File: src/rtl/lfsr_keyspace_dispenser_if.sv
// Key-dispenser bus between the RC4 decrypt cores (master) and the LFSR
// key-space dispenser (slave).
//   start/seed   run control: load seed and begin a run
//   stop         level, halts dispensing once a core has found the key
//   req          per-core level request for one key
//   grant/key    one-hot owner and the key it receives this cycle
//   key_valid    any grant this cycle
//   busy         dispenser is running
//   exhausted    whole key space has been issued
//   issued_count keys granted since the last start
interface lfsr_keyspace_dispenser_if #(
    parameter int unsigned WIDTH  = 22,
    parameter int unsigned NUM_CH = 4
);
    logic              start;
    logic [WIDTH-1:0]  seed;
    logic              stop;
    logic [NUM_CH-1:0] req;
    logic [NUM_CH-1:0] grant;
    logic [WIDTH-1:0]  key;
    logic              key_valid;
    logic              busy;
    logic              exhausted;
    logic [WIDTH-1:0]  issued_count;

    modport master (
        output start, seed, stop, req,
        input  grant, key, key_valid, busy, exhausted, issued_count
    );

    modport slave (
        input  start, seed, stop, req,
        output grant, key, key_valid, busy, exhausted, issued_count
    );
endinterface

File: src/rtl/lfsr_keyspace_dispenser.sv
// LFSR key-space dispenser for the RC4 brute-force engine.
// A maximal-length Fibonacci LFSR walks the non-zero key space once per run
// and hands one key per cycle to a core picked by a round-robin arbiter.
// Ports:
//   clk    system clock
//   reset  synchronous, active-high reset
//   bus    lfsr_keyspace_dispenser_if.slave (run control, requests, grants)
module lfsr_keyspace_dispenser #(
    parameter int unsigned WIDTH  = 22,
    parameter int unsigned NUM_CH = 4
) (
    input  logic                       clk,
    input  logic                       reset,
    lfsr_keyspace_dispenser_if.slave   bus
);

    localparam int unsigned IDXW = (NUM_CH > 1) ? $clog2(NUM_CH) : 1;

    // Elaboration-time legality checks
    generate
        if (!(WIDTH == 4 || WIDTH == 8 || WIDTH == 16 || WIDTH == 22 || WIDTH == 24)) begin : g_bad_width
            $error("lfsr_keyspace_dispenser: WIDTH must be 4, 8, 16, 22 or 24");
        end
        if (NUM_CH < 1 || NUM_CH > 8) begin : g_bad_num_ch
            $error("lfsr_keyspace_dispenser: NUM_CH must be 1..8");
        end
    endgenerate

    // Feedback taps for a maximal-length sequence at each legal width
    function automatic logic [WIDTH-1:0] taps_for(input int unsigned w);
        case (w)
            4:       return WIDTH'(4'h9);
            8:       return WIDTH'(8'hB8);
            16:      return WIDTH'(16'hD008);
            22:      return WIDTH'(22'h200001);
            24:      return WIDTH'(24'h80000D);
            default: return '0;
        endcase
    endfunction

    localparam logic [WIDTH-1:0] TAPS = taps_for(WIDTH);

    typedef enum logic [1:0] {
        IDLE = 2'd0,
        RUN  = 2'd1,
        HALT = 2'd2,
        DONE = 2'd3
    } state_t;

    state_t            state_q,  state_d;
    logic [WIDTH-1:0]  lfsr_q,   lfsr_d;
    logic [WIDTH-1:0]  seed_q,   seed_d;
    logic [NUM_CH-1:0] grant_q,  grant_d;
    logic [WIDTH-1:0]  key_q,    key_d;
    logic              kv_q,     kv_d;
    logic [WIDTH-1:0]  issued_q, issued_d;
    logic [IDXW-1:0]   rr_q,     rr_d;

    logic [WIDTH-1:0]  lfsr_next;
    logic [WIDTH-1:0]  seed_load;
    logic [NUM_CH-1:0] eligible;
    logic              pick_valid;
    logic [IDXW-1:0]   pick_idx;

    assign lfsr_next = {lfsr_q[WIDTH-2:0], ^(lfsr_q & TAPS)};
    // The all-zero state is the LFSR lock-up state, so a zero seed becomes 1
    assign seed_load = (bus.seed == '0) ? WIDTH'(1) : bus.seed;
    // A core granted this cycle cannot be granted again on the next edge
    assign eligible  = bus.req & ~grant_q;

    // Round-robin pick: first eligible index after the last winner, wrapping.
    // Scanning offsets downward lets the smallest offset win.
    always_comb begin
        int unsigned cand;
        pick_valid = 1'b0;
        pick_idx   = '0;
        cand       = 0;
        for (int off = int'(NUM_CH); off >= 1; off--) begin
            cand = 32'(rr_q) + 32'(off);
            if (cand >= NUM_CH) begin
                cand = cand - NUM_CH;
            end
            if (eligible[cand]) begin
                pick_valid = 1'b1;
                pick_idx   = IDXW'(cand);
            end
        end
    end

    // Next-state and registered-output logic
    always_comb begin
        state_d  = state_q;
        lfsr_d   = lfsr_q;
        seed_d   = seed_q;
        grant_d  = '0;
        key_d    = key_q;
        kv_d     = 1'b0;
        issued_d = issued_q;
        rr_d     = rr_q;

        case (state_q)
            IDLE, HALT, DONE: begin
                if (bus.start) begin
                    state_d  = RUN;
                    lfsr_d   = seed_load;
                    seed_d   = seed_load;
                    issued_d = '0;
                end
            end
            RUN: begin
                // start in RUN is not a reload, but it still blocks grants and stop
                if (!bus.start) begin
                    if (bus.stop) begin
                        state_d = HALT;
                    end else if (pick_valid) begin
                        grant_d  = NUM_CH'(1) << pick_idx;
                        key_d    = lfsr_q;
                        kv_d     = 1'b1;
                        lfsr_d   = lfsr_next;
                        issued_d = issued_q + WIDTH'(1);
                        rr_d     = pick_idx;
                        // Returning to the seed means this grant carried the last key
                        if (lfsr_next == seed_q) begin
                            state_d = DONE;
                        end
                    end
                end
            end
            default: state_d = IDLE;
        endcase
    end

    // State and output registers
    always_ff @(posedge clk) begin
        if (reset) begin
            state_q  <= IDLE;
            lfsr_q   <= '0;
            seed_q   <= '0;
            grant_q  <= '0;
            key_q    <= '0;
            kv_q     <= 1'b0;
            issued_q <= '0;
            rr_q     <= IDXW'(NUM_CH - 1);
        end else begin
            state_q  <= state_d;
            lfsr_q   <= lfsr_d;
            seed_q   <= seed_d;
            grant_q  <= grant_d;
            key_q    <= key_d;
            kv_q     <= kv_d;
            issued_q <= issued_d;
            rr_q     <= rr_d;
        end
    end

    assign bus.grant        = grant_q;
    assign bus.key          = key_q;
    assign bus.key_valid    = kv_q;
    assign bus.busy         = (state_q == RUN);
    assign bus.exhausted    = (state_q == DONE);
    assign bus.issued_count = issued_q;

endmodule

File: src/flat_wrapper.sv
// flat-port wrapper written by rule: the top's interface ports become plain ports
module lfsr_keyspace_dispenser_flat 
#(
    parameter int unsigned WIDTH  = 22,
    parameter int unsigned NUM_CH = 4
)
  (clk, reset, bus_start, bus_seed, bus_stop, bus_req, bus_grant, bus_key, bus_key_valid, bus_busy, bus_exhausted, bus_issued_count);
  lfsr_keyspace_dispenser_if #(.WIDTH(WIDTH), .NUM_CH(NUM_CH)) bus_i ();
  input  logic clk;
  input  logic reset;
  input wire logic [$bits(bus_i.start)-1:0] bus_start;
  input wire logic [$bits(bus_i.seed)-1:0] bus_seed;
  input wire logic [$bits(bus_i.stop)-1:0] bus_stop;
  input wire logic [$bits(bus_i.req)-1:0] bus_req;
  output wire logic [$bits(bus_i.grant)-1:0] bus_grant;
  output wire logic [$bits(bus_i.key)-1:0] bus_key;
  output wire logic [$bits(bus_i.key_valid)-1:0] bus_key_valid;
  output wire logic [$bits(bus_i.busy)-1:0] bus_busy;
  output wire logic [$bits(bus_i.exhausted)-1:0] bus_exhausted;
  output wire logic [$bits(bus_i.issued_count)-1:0] bus_issued_count;
  assign bus_i.start = bus_start;
  assign bus_i.seed = bus_seed;
  assign bus_i.stop = bus_stop;
  assign bus_i.req = bus_req;
  assign bus_grant = bus_i.grant;
  assign bus_key = bus_i.key;
  assign bus_key_valid = bus_i.key_valid;
  assign bus_busy = bus_i.busy;
  assign bus_exhausted = bus_i.exhausted;
  assign bus_issued_count = bus_i.issued_count;
  lfsr_keyspace_dispenser #(.WIDTH(WIDTH), .NUM_CH(NUM_CH)) u_core (.clk(clk), .reset(reset), .bus(bus_i));
endmodule
File: config.mk
export PLATFORM = ihp-sg13g2
export DESIGN_NAME = lfsr_keyspace_dispenser_flat
export DESIGN_NICKNAME = d
export VERILOG_FILES = /design/src/rtl/lfsr_keyspace_dispenser_if.sv /design/src/rtl/lfsr_keyspace_dispenser.sv /design/src/flat_wrapper.sv
export SDC_FILE = /design/constraint.sdc
export NUM_CORES = 1
export LEC_CHECK = 0
export BUFFER_PORTS_ARGS = -buffer_cell sg13g2_buf_2
export CAP_MARGIN = 20
export CORE_ASPECT_RATIO = 0.9
export CORE_MARGIN = 25
export CORE_UTILIZATION = 57
export DETAILED_ROUTE_END_ITERATION = 10
export PLACE_DENSITY = 0.87
export RECOVER_POWER = 100
export SYNTH_ARGS = -nofsm -noshare
export SYNTH_HDL_FRONTEND = slang
export SYNTH_SLANG_ARGS = --single-unit
File: constraint.sdc
create_clock -name clk -period 1.8 [get_ports clk]
set_input_delay 0.36 -clock clk [delete_from_list [all_inputs] [get_ports clk]]
set_output_delay 0.36 -clock clk [all_outputs]
set_load 0.1 [all_outputs]
==> flow_summary_export.csv <==
group,metric,value,unit
clocking,clk-insertion-delay-late,340,ps
critical_path,cp-start-kind,"flop",
synth,ys_ff_latch,97,
critical_path,setup.worst_path.class,"flop to flop",
synth,synth.yosys.seq_area_share,51.7,%
synth,netlist_area,0.00919,sq mm
detailed_routing,vias_per_cell,5.96,
global_routing,grt_use_total,8.42,%
clocking,clk_pin_slew,40,ps
run,cap_violations,0,
finish,syn_to_final_growth,19.0,%
detailed_routing,via_count,4632,
placement,place_hpwl,15200,um
detailed_routing,drc_errors,0,
clocking,cts_setup_buffers,0,
clocking,numCtsBuffers,17,
sta,slew_violations,0,
floorplanning,io_pins,81,
sta,setup_viol,0,
sta,hold_viol_final,0,
sta,period_needed,1660,ps
detailed_routing,drt_iter0_drc,376,
global_routing,grt_antenna_before_repair,0,
finish,drive_above_1_share,6.31,%
placement,gp_routability_congestion,0.507,
sta,drv_fanout,1,
sta,fin_tns_setup,0,ps
finish,regArea,0.00475,sq mm
finish,multi_input_area,0.00391,sq mm
min_path,hold_class,"primary input to flop",
synth,yosys_warnings,1,
clocking,cts_tree,"built",
critical_path,crit_required,2020,ps
global_routing,grt_start_max_net_pins,17,
finish,antenna_cells,0,
global_routing,grt_pass1_vias,4631,
pwr,p_total,4680,uW
floorplanning,dieHeight,170,um
sta,fmax,0.603,GHz
placement,port_buffers,80,
floorplanning,core,0.0156,sq mm
floorplanning,die-area,0.0313,sq mm
sta,rsz0062_at_grt,"no",
synth,syn_inst,559,
pwr,ir_drop,0.00627,V
detailed_routing,wl,19200,um
synth,syn_area_per_cell,16.4,sq um
floorplanning,fp-row-count,31,
clocking,cts.htree.levels,4,
status,status,"finished, violations left",
clocking,clockBufferDepth,2,
clocking,ctsHoldBuffers,0,
sta,timing.final.crit_share,92.1,%
status,violations,"fanout limit",
synth,yosys.cell_count.top_type,"nand2_1",
synth,yosysTopAreaCellShare,51.7,%
floorplanning,tap_cells,0,
floorplanning,fp.dieW,184,um
detailed_routing,final_antenna_net_count,0,
sta,worst_pin_slew,443,ps
critical_path,arrival,1880,ps
clocking,cts-root-buf,"buf_4",
clocking,ctsResizeCount,0,
detailed_routing,wl_per_cell,24.7,um
global_routing,grt_overflow,0,
sta,finalClockSkew,3.57,ps
sta,relSlewSlack,82.3,%
finish,n_fill_cell,761,
synth,synth_area_leaders,"dfrbpq_1 (52%), nand2_1 (8.5%), a21oi_1 (5.6%)",
synth,synthFlopType,"dfrbpq_1",
pwr,p_leak,0.338,uW
synth,synth_commonest_cells,"nand2_1 (107), dfrbpq_1 (97), a21oi_1 (57)",
finish,nNetsFinal,794,
synth,synth_area_leader_cell,"dfrbpq_1",
synth,synth_cell_type_count,34,
critical_path,cp_max_fo,8,
pwr,cellPowerDensity,428,mW/mm^2
critical_path,critPathCaptureType,"flop",
global_routing,grt_first_pass_wirelength,30200,um
clocking,numClockSinks,97,
floorplanning,start_util,59.0,%
detailed_routing,dr.pass1.iters,5,
[path summary, 6_finish.rpt]
kind                                         start                           to  slack, ps  depth (start not counted)
worst max register to register   u_core.state_q[1]  u_core.bus.issued_count[21]        140                          6
worst min register to register  u_core.bus.key[19]           u_core.bus.key[19]        300                          2
worst max-delay path             u_core.state_q[1]  u_core.bus.issued_count[21]        140                          6
worst min-delay path                         reset  u_core.bus.issued_count[17]        200                          2
[kinds of logic (layout without fill, tap and decap cells)]
logic type             after synthesis  in the layout  synth area share [%]
AND/OR/NAND/NOR                    274            274                  25.6
flip-flops                          97             97                  51.7
AO/OA/AOI/OAI                       94             94                  10.9
buffers and inverters               55            177                  5.45
XOR/XNOR                            31             31                  4.90
multiplexers                         7              7                  1.38
other                                1             97                0.0790
[critical path, cell delays in order (launching register included)]
cell and delay [ps]:
dfrbpq_1 200, nand2b_1 200, nor3_1 320, buf_1 250
nand3_1 150, nor4_1 210, mux2_1 200
[flip-flops by register name (all words and copies together) (netlist names)]
register,cells
u_core.bus.grant,4
u_core.bus.key_valid,1
u_core.bus.key,22
u_core.lfsr_q,22
u_core.seed_q,22
u_core.rr_q,2
u_core.state_q,2
u_core.bus.issued_count,22
[layer usage]
metal / GRT usage (%) / vias to the layer above / routed length (um)
Metal1: - / 2336 / -
Metal2: 21.8 / 2099 / 9990
Metal3: 12.8 / 197 / 8210
Metal4: 0.203 / 0 / 957
Metal5: 0 / - / 0
[stage by stage]
stage,cell area [sq um],instances,hold WS [ps],setup WS [ps],util (%)
finish,10900,777,199,142,70.2
global route,10900,777,181,50.4,70.2
CTS,11100,777,177,172,71.0
detailed placement,10600,745,292,207,67.9
global placement,10600,745,285,309,67.9
floorplan,9880,655,285,147,-
[power breakdown]
part | switching, uW | internal, uW
clock | 555 | 696
combinational | 244 | 124
sequential | 51.3 | 3000
[cell type report]
cell class,count,share of cell area [%]
Timing Repair Buffer,133,9.33
Tie cell,97,6.44
Clock inverter,15,0.747
Sequential cell,97,43.5
Multi-Input combinational cell,406,35.8
Clock buffer,17,3.59
Inverter,12,0.647
[layout by cell type (no fill, tap or decap)]
master    synthesis  final
and2_1           27     27
mux2_1            7      7
or2_1             2      2
nand3_1          14     14
nand3b_1          2      2
xnor2_1          17     17
nor2b_1           6      6
nor4_1           11     12
buf_1            27    103
nand2b_1          6      6
buf_8             5     16
dfrbpq_1         97     97
o21ai_1           7      7
and4_1            3      3
or4_1             4      4
a21oi_2           1      1
a22oi_1           4      4
nand2_1         107    107
inv_1            11     26
a21oi_1          57     57
nor3_1           27     28
and3_1            3      3
a21o_1            1      1
or3_1             2      2
a221oi_1         24     24
inv_4             1      1
nor2_1           41     41
xor2_1           14     14
buf_4             3      1
nand4_1          17     17
buf_2             8     30
tiehi             1     97
No activity file was read; power rests on OpenSTA's default activity.
